$ cat config.mk
export PLATFORM = asap7
export DESIGN_NAME = bus_xbar_rr
export DESIGN_NICKNAME = d
export VERILOG_FILES = /design/src/rtl/bus_xbar_rr.sv
export SDC_FILE = /design/constraint.sdc
export NUM_CORES = 1
export LEC_CHECK = 0
export BUFFER_PORTS_ARGS = -buffer_cell BUFx2_ASAP7_75t_R
export CAP_MARGIN = 20
export CORE_AREA = 1.2 1.2 34.7 34.9
export CORNER = TC
export CTS_BUF_LIST = BUFx4_ASAP7_75t_R BUFx8_ASAP7_75t_R
export DETAILED_ROUTE_END_ITERATION = 12
export DIE_AREA = 0 0 35.9 36.1
export SYNTH_ARGS = -nofsm -noshare
export SYNTH_HDL_FRONTEND = slang
export SYNTH_SLANG_ARGS = --single-unit
$ cat constraint.sdc
# times in ps, capacitances in fF
create_clock -name clk_i -period 700 [get_ports clk_i]
set_input_delay 140 -clock clk_i [delete_from_list [all_inputs] [get_ports clk_i]]
set_output_delay 140 -clock clk_i [all_outputs]
set_load 5 [all_outputs]
$ cat src/rtl/bus_xbar_rr.sv
`default_nettype none
// +--------------------------------------------------------------------------+
// | Module      : bus_xbar_rr                                                |
// | Description : N-host to M-device bus with round-robin arbitration,       |
// |               address decode and in-order response tracking.             |
// | Revision    : 1.0                                                        |
// +--------------------------------------------------------------------------+
module bus_xbar_rr #(
    parameter int NrHosts        = 2,
    parameter int NrDevices      = 5,
    parameter int DataWidth      = 32,
    parameter int AddressWidth   = 32,
    parameter int MaxOutstanding = 4
) (
    input  logic                      clk_i,
    input  logic                      rst_i,

    input  logic [NrHosts-1:0]        host_req_i,
    input  logic [NrHosts-1:0]        host_we_i,
    input  logic [AddressWidth-1:0]   host_addr_i   [NrHosts],
    input  logic [DataWidth/8-1:0]    host_be_i     [NrHosts],
    input  logic [DataWidth-1:0]      host_wdata_i  [NrHosts],
    output logic [NrHosts-1:0]        host_gnt_o,
    output logic [NrHosts-1:0]        host_rvalid_o,
    output logic [NrHosts-1:0]        host_err_o,
    output logic [DataWidth-1:0]      host_rdata_o  [NrHosts],

    output logic [NrDevices-1:0]      device_req_o,
    output logic [NrDevices-1:0]      device_we_o,
    output logic [AddressWidth-1:0]   device_addr_o [NrDevices],
    output logic [DataWidth/8-1:0]    device_be_o   [NrDevices],
    output logic [DataWidth-1:0]      device_wdata_o[NrDevices],
    input  logic [NrDevices-1:0]      device_rvalid_i,
    input  logic [NrDevices-1:0]      device_err_i,
    input  logic [DataWidth-1:0]      device_rdata_i[NrDevices],

    input  logic [AddressWidth-1:0]   cfg_device_addr_base[NrDevices],
    input  logic [AddressWidth-1:0]   cfg_device_addr_mask[NrDevices]
);

    localparam int c_HOST_W = (NrHosts > 1)        ? $clog2(NrHosts)        : 1;
    localparam int c_DEV_W  = (NrDevices > 1)      ? $clog2(NrDevices)      : 1;
    localparam int c_PTR_W  = (MaxOutstanding > 1) ? $clog2(MaxOutstanding) : 1;
    localparam int c_CNT_W  = $clog2(MaxOutstanding) + 1;

    // Arbitration / tracking state
    logic [c_HOST_W-1:0] r_rr;
    logic [c_PTR_W-1:0]  r_wptr;
    logic [c_PTR_W-1:0]  r_rptr;
    logic [c_CNT_W-1:0]  r_count;
    logic                r_full;

    logic [c_HOST_W-1:0] r_fifo_host [MaxOutstanding];
    logic [c_DEV_W-1:0]  r_fifo_dev  [MaxOutstanding];
    logic                r_fifo_err  [MaxOutstanding];

    logic                w_any_req;
    logic [c_HOST_W-1:0] w_win;
    logic [c_HOST_W:0]   w_cand;
    logic                w_grant;
    logic [AddressWidth-1:0] w_addr;
    logic                w_hit;
    logic [c_DEV_W-1:0]  w_dev;

    logic [c_HOST_W-1:0] w_head_host;
    logic [c_DEV_W-1:0]  w_head_dev;
    logic                w_head_err;
    logic                w_empty;
    logic                w_dev_rvalid;
    logic                w_dev_err;
    logic [DataWidth-1:0] w_dev_rdata;
    logic                w_pop;

    logic [c_CNT_W-1:0]  w_count_nxt;
    logic [c_PTR_W-1:0]  w_wptr_nxt;
    logic [c_PTR_W-1:0]  w_rptr_nxt;
    logic [c_HOST_W-1:0] w_rr_nxt;

    // Walk hosts from the largest offset down so the first requester after r_rr wins.
    always_comb begin
        w_any_req = 1'b0;
        w_win     = '0;
        w_cand    = '0;
        for (int i = NrHosts - 1; i >= 0; i--) begin
            w_cand = {1'b0, r_rr} + (c_HOST_W+1)'(i);
            if (w_cand >= (c_HOST_W+1)'(NrHosts)) begin
                w_cand = w_cand - (c_HOST_W+1)'(NrHosts);
            end
            if (host_req_i[w_cand[c_HOST_W-1:0]]) begin
                w_any_req = 1'b1;
                w_win     = w_cand[c_HOST_W-1:0];
            end
        end
    end

    assign w_grant = w_any_req & ~r_full & ~rst_i;
    assign w_addr  = host_addr_i[w_win];

    // Descending scan: the lowest matching device index overrides the rest.
    always_comb begin
        w_hit = 1'b0;
        w_dev = '0;
        for (int d = NrDevices - 1; d >= 0; d--) begin
            if ((w_addr & cfg_device_addr_mask[d]) == cfg_device_addr_base[d]) begin
                w_hit = 1'b1;
                w_dev = c_DEV_W'(d);
            end
        end
    end

    always_comb begin
        host_gnt_o = '0;
        if (w_grant) begin
            host_gnt_o[w_win] = 1'b1;
        end
    end

    genvar gd;
    generate
        for (gd = 0; gd < NrDevices; gd++) begin : g_dev_out
            assign device_req_o[gd]   = w_grant & w_hit & (w_dev == c_DEV_W'(gd));
            assign device_we_o[gd]    = host_we_i[w_win];
            assign device_addr_o[gd]  = w_addr;
            assign device_be_o[gd]    = host_be_i[w_win];
            assign device_wdata_o[gd] = host_wdata_i[w_win];
        end
    endgenerate

    assign w_head_host = r_fifo_host[r_rptr];
    assign w_head_dev  = r_fifo_dev[r_rptr];
    assign w_head_err  = r_fifo_err[r_rptr];
    assign w_empty     = (r_count == '0);

    // Only the device owning the head entry may complete; other rvalids are dropped.
    always_comb begin
        w_dev_rvalid = 1'b0;
        w_dev_err    = 1'b0;
        w_dev_rdata  = '0;
        for (int d = 0; d < NrDevices; d++) begin
            if (w_head_dev == c_DEV_W'(d)) begin
                w_dev_rvalid = device_rvalid_i[d];
                w_dev_err    = device_err_i[d];
                w_dev_rdata  = device_rdata_i[d];
            end
        end
    end

    assign w_pop = ~rst_i & ~w_empty & (w_head_err | w_dev_rvalid);

    always_comb begin
        host_rvalid_o = '0;
        host_err_o    = '0;
        for (int h = 0; h < NrHosts; h++) begin
            host_rdata_o[h] = '0;
        end
        if (w_pop) begin
            host_rvalid_o[w_head_host] = 1'b1;
            host_err_o[w_head_host]    = w_head_err | w_dev_err;
            host_rdata_o[w_head_host]  = w_head_err ? '0 : w_dev_rdata;
        end
    end

    assign w_count_nxt = r_count + {{(c_CNT_W-1){1'b0}}, w_grant}
                                 - {{(c_CNT_W-1){1'b0}}, w_pop};
    assign w_wptr_nxt  = (r_wptr == c_PTR_W'(MaxOutstanding - 1)) ? '0 : r_wptr + c_PTR_W'(1);
    assign w_rptr_nxt  = (r_rptr == c_PTR_W'(MaxOutstanding - 1)) ? '0 : r_rptr + c_PTR_W'(1);
    assign w_rr_nxt    = (w_win == c_HOST_W'(NrHosts - 1)) ? '0 : w_win + c_HOST_W'(1);

    always_ff @(posedge clk_i) begin
        if (rst_i) begin
            r_rr    <= '0;
            r_wptr  <= '0;
            r_rptr  <= '0;
            r_count <= '0;
            r_full  <= 1'b0;
        end else begin
            if (w_grant) begin
                r_wptr <= w_wptr_nxt;
                r_rr   <= w_rr_nxt;
            end
            if (w_pop) begin
                r_rptr <= w_rptr_nxt;
            end
            r_count <= w_count_nxt;
            // Registered so a pop while full cannot open a grant in the same cycle.
            r_full  <= (w_count_nxt == c_CNT_W'(MaxOutstanding));
        end
    end

    always_ff @(posedge clk_i) begin
        if (w_grant) begin
            r_fifo_host[r_wptr] <= w_win;
            r_fifo_dev[r_wptr]  <= w_dev;
            r_fifo_err[r_wptr]  <= ~w_hit;
        end
    end

endmodule
`default_nettype wire

### Yosys cells after proc, flatten, opt, wreduce, memory -nomap -nowiden

Memory sizes are Yosys's and may differ from the RTL's. A register that Yosys moved wholly into a read port is not among the register bits.
Cells that the tools add are included.

| cells by class | value |
|---|---|
| add/subtract/negate cells | 8 |
| $mul | 0 |
| div/mod/pow operators | 0 |
| order comparisons | 11 |
| equality and inequality tests | 16 |
| shift operators | 0 |
| muxes and demuxes | 68 |
| bitwise gates (word level) | 25 |
| reduce and logical (&&, ||, !) cells | 6 |

Operator list:

| cell | count |
|---|---|
| two-way mux 32 bit | 13 |
| bitwise AND 32 bit | 5 |
| equality test 32 bit | 5 |
| bitwise AND 64 bit | 1 |
| two-way mux 64 bit | 1 |
| demux 32 bit (select 1 bit) | 1 |
| two-way mux 1 bit | 32 |
| two-way mux 2 bit | 11 |
| two-way mux 3 bit | 5 |
| equality test 3 x 2 -> 1 bit (second input constant) | 4 |
| two-way mux 4 bit | 3 |
| bitwise AND 1 bit | 10 |
| equality test 3 bit (second input constant) | 3 |
| logical NOT 3 bit | 3 |
| < comparator 1 x 2 -> 1 bit (second input constant) | 4 |
| equality test 3 x 1 -> 1 bit (second input constant) | 2 |
| greater-or-equal comparator 2 bit (second input constant) | 3 |
| adder 2 x 1 -> 2 bit (second input constant) | 2 |
| equality test 2 bit (second input constant) | 2 |
| NOT 1 bit | 4 |
| NOT 1 -> 2 bit | 2 |
| adder 3 x 1 -> 3 bit | 1 |
| logical AND 1 bit | 3 |
| subtractor 3 x 1 -> 3 bit | 1 |
| 9 further kinds | 13 |

| word-level totals | value |
|---|---|
| bits in registers | 9 |
| bits in latches | 0 |
| memory bits (writable) | 20 |
| bits in read-only memories | 0 |
| input port bits | 632 |
| word-level logic and storage cells | 142 |
| memories | 3 |

Memory list:

| memory | depth | bits a word | rd ports | clocked after Yosys merged registers in | wr ports | RTL line | RTL |
|---|---|---|---|---|---|---|---|
| r_fifo_dev | 4 | 3 | 1 | 1 | 1 | 54 | `logic [c_DEV_W-1:0] r_fifo_dev [MaxOutstanding];` |
| r_fifo_err | 4 | 1 | 1 | 1 | 1 | 55 | `logic r_fifo_err [MaxOutstanding];` |
| r_fifo_host | 4 | 1 | 1 | 1 | 1 | 53 | `logic [c_HOST_W-1:0] r_fifo_host [MaxOutstanding];` |

### Logic depth before layout (Yosys ltp)

Gate-level depths: netlist of run 1.

| depth | value |
|---|---|
| depth after elaboration | 20 |
| depth in mapped cells | 18 |
| mapped depth without buffers | 15 |

### Least setup slack after synthesis of run 1

No wires, ideal clock.

| timing | value |
|---|---|
| kind | input-to-output |
| from | input port host_req_i[1] |
| to | output port device_req_o[4] |
| arrival | 469.6 ps |
| data required time | 560.0 ps |
| path slack | 90.4 ps |
| stages | 12 |
| path buffers | 4 |
| cells stage by stage | BUFx6f > INVx4 > BUFx6f > BUFx2 > OR3x1 > AND3x1 > OR4x1 > OR5x1 > OR4x1 > AND4x1 > BUFx6f > AND4x1 |

| on the way | value |
|---|---|
| word-level cells in the longest chain between the ends | 17 |
| elaborated cells between the ends (all ways) | 37 |
| those cells by class | 6 x eq/ne; 21 x mux; 10 x bitwise |

RTL lines:

| element | RTL line | RTL |
|---|---|---|
| start: declaration | 18 | `input logic [NrHosts-1:0] host_req_i,` |
| two-way mux 1 bit (implied by the code) (2 in a row) | 89 | `if (host_req_i[w_cand[c_HOST_W-1:0]]) begin` |
| two-way mux 1 bit (2 in a row) | 89 |  |
| NOT 1 -> 2 bit (implied by the code) | 97 | `assign w_addr = host_addr_i[w_win];` |
| two-way mux 32 bit (implied by the code) (3 in a row) | 97 |  |
| bitwise AND 32 bit | 104 | `if ((w_addr & cfg_device_addr_mask[d]) == cfg_device_addr_base[d]) begin` |
| equality test 32 bit | 104 |  |
| two-way mux 3 bit or two-way mux 1 bit (tied branches) (5 in a row) | 104 |  |
| equality test 3 bit or bitwise AND 1 bit (tied branches) | 121 | `assign device_req_o[gd] = w_grant & w_hit & (w_dev == c_DEV_W'(gd));` |
| bitwise AND 1 bit * | 121 |  |
| end: declaration | 28 | `output logic [NrDevices-1:0] device_req_o,` |

Mark *: on every way between the ends. The rest lies on a longest branch, timed or not. The select of a mux whose other input is x is not followed.

### Final worst setup path of run 1

| timing | value |
|---|---|
| from | input port host_req_i[0] |
| to | output port device_req_o[2] |

| on the way | value |
|---|---|
| word-level cells in the longest chain between the ends | 17 |
| elaborated cells between the ends (all ways) | 37 |
| those cells by class | 6 x eq/ne; 21 x mux; 10 x bitwise |

RTL lines:

| element | RTL line |
|---|---|
| two-way mux 1 bit (implied by the code) (2 in a row) | 89 |
| two-way mux 1 bit (2 in a row) | 89 |
| NOT 1 -> 2 bit (implied by the code) | 97 |
| two-way mux 32 bit (implied by the code) (3 in a row) | 97 |
| bitwise AND 32 bit | 104 |
| equality test 32 bit | 104 |
| two-way mux 3 bit or two-way mux 1 bit (tied branches) (5 in a row) | 104 |
| equality test 3 x 2 -> 1 bit or bitwise AND 1 bit (tied branches) | 121 |
| bitwise AND 1 bit * | 121 |

Marks and branches as above.

==> impl_metrics.toml, run 1 <==
[setup_path]
worstSetupStartpointType = "primary input"
cp_slowest_stage_delay_ps = 51
slowest_stage = "AND4x1"
critPathArrivalTime_ps = 548
reg2reg_depth = 16
endpoint_kind = "output pin"
required_ps = 560
path_cells = "BUFx2 > AND2x4 > BUFx10 > OA21x2 > OA21x2 > BUFx3 > XNOR2x2 > AND5x1 > AND4x1 > OR3x1 > NOR2x1 > BUFx2"
reg2reg_to = "r_full$_SDFF_PP0_"
rrSetupSlack_ps = 133
critPathBufInv = 4
worstSetupPathType = "primary input to output pin"
critPathTopFamily = "simple AND/OR/NAND/NOR gates"
worstPathMaxFanout = 37

[global_route]
grt_pass1_wl_microns = 16690
grt-ovfl-total = 0
grt_use_total_pct = 11.49
grt_pass1_vias = 20250
grt_start_max_net_pins = 51

[floorplanning]
core_area_sq_um = 1119
fp-row-count = 124
start_util_pct = 16.41
die_w_microns = 35.90
die-area_sq_um = 1296
die_y_microns = 36.10
io_pins = 1052

[detailed_routing]
wl_m2_microns = 4393
wl_m3_microns = 5625
first_pass_iters = 4
vias = 22930
wl_m4_microns = 2125
wirelength_microns = 13230
highest-signal-layer = "M7"
ant_nets = 0
avgViaCountPerCell = 8.064
drc = 0
drt_first_iter_violations = 462
wl_per_cell_microns = 4.654

[worst_hold_path]
hold_path.class = "flop to flop"
hold_start = "r_fifo_host[3]$_DFFE_PP_"
min_to = "r_fifo_host[3]$_DFFE_PP_"
hold_path_depth = 2

[pwr]
switchingPower_mw = 0.5648
p_leak_nw = 214.5
clkPwrFrac_pct = 4.7
power_density_nw_per_um2 = 4233
pwr-share-seq_pct = 9.1
pwr-share-comb_pct = 86.2
peakVddDrop_uv = 2178
p_int_mw = 0.4888
p_sw_share_pct = 53.60

[yosys]
syn_area_per_cell_sq_um = 0.1023
syn_nets = 2428
netlist_instances = 1795
syn_area_sq_um = 183.7
synthFlopType = "DFFHQNx1"
ys_warn_count = 1
ys_seq_elements = 31
ys_seq_area_share_pct = 4.922
async_flop_share_pct = 0
netlist-cell-type-count = 37

[sta]
drv_slew = 0
period_needed_ps = 688.2
fin_skew_ps = 3.062
setup-violations-final = 0
fmax_mhz = 1453
finalHoldViolCount = 0
period_share_pct = 98.31
fin_tns_setup_ps = 0
worst_slew_pin_slew_ps = 232.0
rsz0062_at_grt = "false"
slew_headroom_pct = 27.51

[finish]
fillerInstances = 5246
final_common_cell = "BUFx2"
synthToLayoutAreaGrowth_pct = 35.56
antennaDiodeCount = 0
final-seq-area_sq_um = 9.040
nNetsFinal = 3164
most-common-layout-cells = "1048 x BUFx2, 137 x AND3x1, 133 x AND2x2"
fin_util_pct = 22.25
layout-drive-gt1-share_pct = 63.78
multi_input_area_sq_um = 142.0

[clocking]
cts_inserted_buffers = 5
cts_tree = "done"
h-tree-depth = 2
cts_sinks = 31
clock_latency_ps = 49
cts-root-buf = "BUFx8"
cts_hold_buf = 0
path_clk_slew_ps = 14
clock_path_buffers = 2

[place]
place_hpwl_microns = 11820
routabilityCongestion = 0.6439
io_buffer_count = 1051

[outcome]
outcome = "complete, no violations"

[run]
drv_cap = 0
synthesized netlist by cell type (32+ instances only):
master   count  area (sq um)
BUFx2      375         27.34
INVx1       75         3.281
AO222x2     32         5.599
OA211x2    107         12.48
OR2x2       37         3.237
NOR2x1      35         3.062
AO21x1     106         9.273
AND2x2     133         11.63
AND3x1     137         11.98
AO22x1      50         6.561
NAND2x1     64         5.599
OA21x2      83         8.471
XNOR2x2     48         7.698
AND4x1     118         12.04
OAI21x1     80         9.331
OR3x1       89         7.786
area by class of cell:
cell class,count,area share [%]
Inverter,76,1.353
Clock inverter,2,0.05270
Sequential cell,31,3.631
Timing Repair Buffer,1122,33.86
Tap cell,311,3.642
Clock buffer,6,0.4216
Multi-Input combinational cell,1295,57.04
metrics by stage:
stage	cells	hold slack, ps	worst slack (ps)	area (sq um)	total power [mW]
after floorplan	1795	63.64	90.37	183.7	0.7816
after global placement	2832	65.56	-15.65	247.2	1.002
after detailed placement	2832	65.60	-15.22	247.2	1.003
after CTS	2840	66.13	0.6534	248.5	1.055
after global routing	2843	69.40	0.3406	249.0	1.089
final	2843	66.52	11.85	249.0	1.054
power groups by stage:
stage	clock, mW	sequential [mW]	combinational [mW]
final	0.0496	0.0956	0.909
after global routing	0.0516	0.0967	0.941
after CTS	0.0498	0.0956	0.909
after detailed placement	0	0.0971	0.906
after global placement	0	0.0974	0.905
after floorplan	0	0.0947	0.687
flip-flops by register name, summed over array words and instances (netlist names), named ones only:
register     flops
r_fifo_err       4
r_rptr           2
r_fifo_host      4
r_full           1
r_wptr           2
r_fifo_dev      12
r_count          3
r_rr             1
worst max-delay path by stage:
| stage | from | end | slack [ps] | cells past startpoint |
|---|---|---|---|---|
| 2_1_floorplan | host_req_i[1] | device_req_o[4] | 90 | 12 |
| 3_3_place_gp | host_req_i[0] | device_req_o[4] | -16 | 11 |
| 3_5_place_dp | host_req_i[0] | device_req_o[4] | -15 | 11 |
| 4_1_cts | host_req_i[0] | device_req_o[4] | 0.7 | 12 |
| 5_1_grt | host_req_i[0] | device_req_o[4] | 0.3 | 11 |
| 6_report | host_req_i[0] | device_req_o[2] | 12 | 12 |
worst register-to-register path: cells and delay by family (launching register included):
family,cells,stage delay [ps]
buffers and inverters,1,42
xor gates and xnor gates,2,69
DFF,1,85
and+or+nand+nor,6,154
adders and majority gates,1,25
AOI/OAI and AO/OA,6,182
kinds of logic after synthesis:
kind of cell | after synthesis | share of synthesized area (%)
DFF | 31 | 4.922
adders and majority gates | 1 | 0.1111
and+or+nand+nor | 684 | 35.01
xor gates and xnor gates | 54 | 4.715
AOI/OAI and AO/OA | 556 | 37.48
buffers and inverters | 469 | 17.77
timing repair:
action / 4_1_cts / 5_1_grt
resized for setup: 5 / 5
pin swaps: 1 / 6
endpoints found under the setup margin: 1 / 2
setup buffers: 0 / 3
endpoints found under the hold margin: 0 / 0
layer usage:
layer / GRT usage [%] / up-vias
M7: 0.1323 / -
M1: - / 7884
M4: 6.854 / 617
M3: 21.49 / 2448
M6: 0.09640 / 2
M2: 22.86 / 11970
M5: 5.252 / 2
No activity file was read; power rests on OpenSTA's default activity.
==> inputs of run 2 (changes only) <==
Settings changed: CORE_AREA 1.2 1.2 34.7 34.9 to 1 1 35.5 35.7, DIE_AREA 0 0 35.9 36.1 to 0 0 36.5 36.7.
Clock period 700 ps to 890 ps, I/O delays scaled along.
==> impl_metrics.toml, run 2 (synthesized netlist as in run 1, its figures left out) <==
[pwr]
p_leak_nw = 206.3
pwr-share-seq_pct = 9.2
clkPwrFrac_pct = 5.3
peakVddDrop_uv = 1276
p_int_mw = 0.3808
pwr-share-comb_pct = 85.5
power_density_nw_per_um2 = 3376
power_mw = 0.8244
p_sw_share_pct = 53.78
switchingPower_mw = 0.4434

[clocking]
clock_latency_ps = 48
clock_path_buffers = 2
cts_hold_buf = 0
cts_sinks = 31
h-tree-depth = 2
cts_inserted_buffers = 5
cts-root-buf = "BUFx8"
path_clk_slew_ps = 14
postCtsSetupBuffers = 0
post_cts_resize_count = 0
cts_tree = "done"

[setup_path]
endpoint_kind = "output pin"
required_ps = 712
critPathArrivalTime_ps = 707
reg2reg_to = "r_full$_SDFF_PP0_"
cp-startpoint = "host_req_i[0]"
worst-path-stages = 11
cp_slowest_stage_delay_ps = 67
reg2reg_depth = 16
critPathBufInv = 3
path_cells = "BUFx2 > AND2x4 > BUFx12f > OA211x2 > OR3x1 > AO22x1 > OR5x1 > OR4x1 > AND4x1 > AND4x1 > BUFx2"
worstPathMaxFanout = 73
rrSetupSlack_ps = 286
endpoint = "device_req_o[4]"
slowest_stage = "OA211x2"
worstSetupStartpointType = "primary input"
critPathTopFamily = "simple AND/OR/NAND/NOR gates"
worstSetupPathType = "primary input to output pin"

[sta]
fmax_mhz = 1131
rsz0062_at_grt = "false"
whs_ps = 66.59
period_needed_ps = 884.5
finalHoldViolCount = 0
fin_tns_setup_ps = 0
drv_slew = 0
final.setup.worst_slack_ps = 5.468
fin_skew_ps = 1.834
period_share_pct = 99.39
setup-violations-final = 0
worst_slew_pin_slew_ps = 261.2
slew_headroom_pct = 18.36

[global_route]
grt_pass1_vias = 20080
grt-ovfl-total = 0
grt_use_total_pct = 11.05
grt_pass1_wl_microns = 16630
grt_start_max_net_pins = 79

[run]
drv_cap = 0

[detailed_routing]
vias = 22690
wl_per_cell_microns = 4.646
first_pass_iters = 5
avgViaCountPerCell = 8.091
drt_first_iter_violations = 459
ant_nets = 0
drc = 0
wirelength_microns = 13030

[place]
routabilityCongestion = 0.6404
placed_area_sq_um = 242.8
io_buffer_count = 1051
place_hpwl_microns = 11580
placed_cells = 2796
place_ws_ps = 47.44

[finish]
fin_util_pct = 20.51
final_common_cell = "BUFx2"
largest_register = "r_fifo_dev"
nNetsFinal = 3115
stdcell_area_sq_um = 244.2
layout-drive-gt1-share_pct = 63.03
stdcell_count = 2804
fillerInstances = 5445
antennaDiodeCount = 0
reg_top3 = "r_fifo_dev (12), r_fifo_err (4), r_fifo_host (4)"
most-common-layout-cells = "1050 x BUFx2, 137 x AND3x1, 133 x AND2x2"
largest_reg_flops = 12
synthToLayoutAreaGrowth_pct = 32.97

[floorplanning]
io_pins = 1052
fp-row-count = 128
core_area_sq_um = 1191
die_w_microns = 36.50
die_y_microns = 36.70
die-area_sq_um = 1340
start_util_pct = 15.43

[worst_hold_path]
hold_path.class = "flop to flop"

[outcome]
outcome = "complete, no violations"
## run 2: tightest hold or removal path: cells and delay by family (launching register included)
family | cells | cell delay (ps)
buffers and inverters | 1 | 10
AOI/OAI and AO/OA | 1 | 21
DFF | 1 | 49
## run 2: final cells by class
cell class                 count  area, sq um  area share [%]
clock buffer                   8        1.327          0.5433
inverter                      76        3.368           1.379
multi-input combinational   1295        142.0           58.15
sequential                    31        9.040           3.701
tap                          321        9.360           3.833
timing repair buffer        1073        79.11           32.39
## run 2: power groups by stage
stage,Clock [mW],Combinational (mW),Sequential [mW]
finish,0.0434,0.705,0.0760
global placement,0,0.703,0.0776
detailed placement,0,0.704,0.0774
global route,0.0447,0.727,0.0772
CTS,0.0434,0.706,0.0763
floorplan,0,0.540,0.0744
## run 2: worst min path at each step
| stage | from | to | slack, ps | depth (start not counted) |
|---|---|---|---|---|
| 2_1_floorplan | r_fifo_host[3]$_DFFE_PP_ | r_fifo_host[3]$_DFFE_PP_ | 64 | 2 |
| 3_3_place_gp | r_fifo_host[3]$_DFFE_PP_ | r_fifo_host[3]$_DFFE_PP_ | 65 | 2 |
| 3_5_place_dp | r_fifo_host[3]$_DFFE_PP_ | r_fifo_host[3]$_DFFE_PP_ | 66 | 2 |
| 4_1_cts | r_fifo_host[3]$_DFFE_PP_ | r_fifo_host[3]$_DFFE_PP_ | 67 | 2 |
| 5_1_grt | r_fifo_host[3]$_DFFE_PP_ | r_fifo_host[3]$_DFFE_PP_ | 69 | 2 |
| 6_report | r_fifo_host[3]$_DFFE_PP_ | r_fifo_host[3]$_DFFE_PP_ | 67 | 2 |
## run 2: layer usage
| layer | track usage [%] | routed length (microns) |
|---|---|---|
| M6 | 0.05958 | 12 |
| M4 | 6.841 | 1982 |
| M3 | 20.20 | 5511 |
| M2 | 22.89 | 4599 |
| M7 | 0 | 0 |
| M5 | 4.518 | 922 |
==> inputs of run 3 (changes only) <==
Settings changed: RECOVER_POWER set to 100.
==> impl_metrics.toml, run 3 (synthesized netlist as in run 1, its figures left out) <==
[setup_path]
worstSetupStartpointType = "primary input"
path_cells = "BUFx2 > AND2x4 > BUFx12f > OA211x2 > OR3x1 > AO211x2 > OR5x1 > OR4x1 > AND4x1 > AND4x1 > BUFx2"
cp_slowest_stage_delay_ps = 64
critPathBufInv = 3
slowest_stage = "OA211x2"
required_ps = 712
critPathArrivalTime_ps = 690
worstPathMaxFanout = 73
critPathTopFamily = "simple AND/OR/NAND/NOR gates"
endpoint_kind = "output pin"
worstSetupPathType = "primary input to output pin"

[sta]
fin_tns_setup_ps = 0
period_share_pct = 97.58
finalHoldViolCount = 0
drv_slew = 0
fin_skew_ps = 1.789
final.setup.worst_slack_ps = 21.51
worst_slew_pin_slew_ps = 262.9
slew_headroom_pct = 17.86
setup-violations-final = 0
fmax_mhz = 1151
rsz0062_at_grt = "false"
whs_ps = 66.69
period_needed_ps = 868.5

[global_route]
grt_pass1_vias = 20080
grt_start_max_net_pins = 79
grt_pass1_wl_microns = 16630
grt_use_total_pct = 11.05
grt-ovfl-total = 0

[detailed_routing]
wl_per_cell_microns = 4.649
drt_first_iter_violations = 498
wirelength_microns = 13040
avgViaCountPerCell = 8.097
drc = 0
ant_nets = 0
vias = 22700
first_pass_iters = 4

[clocking]
postCtsSetupBuffers = 0
clock_latency_ps = 48
cts_sinks = 31
cts-root-buf = "BUFx8"
cts_inserted_buffers = 5
clock_path_buffers = 2
path_clk_slew_ps = 14
cts_hold_buf = 0
cts_tree = "done"
post_cts_resize_count = 0
h-tree-depth = 2

[floorplanning]
die_w_microns = 36.50
core_area_sq_um = 1191
fp-row-count = 128
start_util_pct = 15.43
io_pins = 1052
die_y_microns = 36.70
die-area_sq_um = 1340

[finish]
largest_register = "r_fifo_dev"
reg_top3 = "r_fifo_dev (12), r_fifo_err (4), r_fifo_host (4)"
final_common_cell = "BUFx2"
layout-drive-gt1-share_pct = 62.99
nNetsFinal = 3115
most-common-layout-cells = "1058 x BUFx2, 137 x AND3x1, 133 x AND2x2"
multi_input_area_sq_um = 142.0
final-seq-area_sq_um = 9.040
fillerInstances = 5449
fin_util_pct = 20.49
antennaDiodeCount = 0
largest_reg_flops = 12
synthToLayoutAreaGrowth_pct = 32.81

[pwr]
peakVddDrop_uv = 1251
power_density_nw_per_um2 = 3375
p_leak_nw = 205.6

[place]
place_ws_ps = 47.44
place_hpwl_microns = 11580
routabilityCongestion = 0.6404
io_buffer_count = 1051

[worst_hold_path]
hold_path.class = "flop to flop"

[run]
drv_cap = 0

[outcome]
outcome = "complete, no violations"
==> run 3: cell types whose count changed in the layout (fill, tap and decap cells not counted) <==
cell / previous run / this run
BUFx2: 1050 / 1058
BUFx3: 16 / 10
BUFx6f: 4 / 2
NAND2x1: 64 / 65
NAND2x2: 1 / 0
==> run 3: power breakdown <==
part	leakage, nW	internal (mW)	total [mW]	switching (mW)
clock network	1.79	0.0285	0.0433	0.0148
logic	197	0.288	0.704	0.416
registers	6.93	0.0634	0.0759	0.0124
==> run 3: worst paths after layout <==
path / to / slack, ps / startpoint / depth (start not counted)
hold / removal: r_fifo_host[3]$_DFFE_PP_ / 67 / r_fifo_host[3]$_DFFE_PP_ / 2
hold reg to reg: r_fifo_host[3]$_DFFE_PP_ / 67 / r_fifo_host[3]$_DFFE_PP_ / 2
setup / recovery: device_req_o[4] / 22 / host_req_i[0] / 11
setup reg to reg: r_full$_SDFF_PP0_ / 267 / flop / 16
==> run 3: area by class of cell <==
type | instances | share of cell area (%)
well taps | 321 | 3.837
inverters | 76 | 1.381
multi-input cells | 1295 | 58.20
repair buffers | 1073 | 32.34
clock buffers | 8 | 0.5439
flip-flops and latches | 31 | 3.706
==> run 3: routing by layer <==
metal / GRT usage (%) / wire length [microns] / part of all wire (%) / up-vias
M7: 0 / 1 / 0.0077 / -
M6: 0.05958 / 9 / 0.069 / 2
M2: 22.89 / 4571 / 35 / 11890
M3: 20.20 / 5516 / 42 / 2427
M4: 6.841 / 2009 / 15 / 595
M1: - / - / - / 7786
M5: 4.518 / 928 / 7.1 / 8
==> run 3: worst register-to-register path: stages, from the launching register on <==
cell and delay (ps):
DFFHQNx1 104, INVx1 47, AO211x2 47, NAND2x1 16, BUFx2 59, AND3x1 41
OAI21x1 22, AO211x2 43, OAI21x1 19, AND2x2 27, FAx1 26, XNOR2x2 42
XNOR2x2 28, AND2x2 22, AND3x1 24, OA211x2 27, AO21x1 17
==> run 3: stage by stage <==
| step | total power [mW] | cell area [sq um] | std cells |
|---|---|---|---|
| 2_1_floorplan | 0.6148 | 183.7 | 1795 |
| 3_3_place_gp | 0.7804 | 242.8 | 2796 |
| 3_5_place_dp | 0.7813 | 242.8 | 2796 |
| 4_1_cts | 0.8255 | 244.2 | 2804 |
| 5_1_grt | 0.8484 | 243.9 | 2804 |
| 6_report | 0.8234 | 243.9 | 2804 |
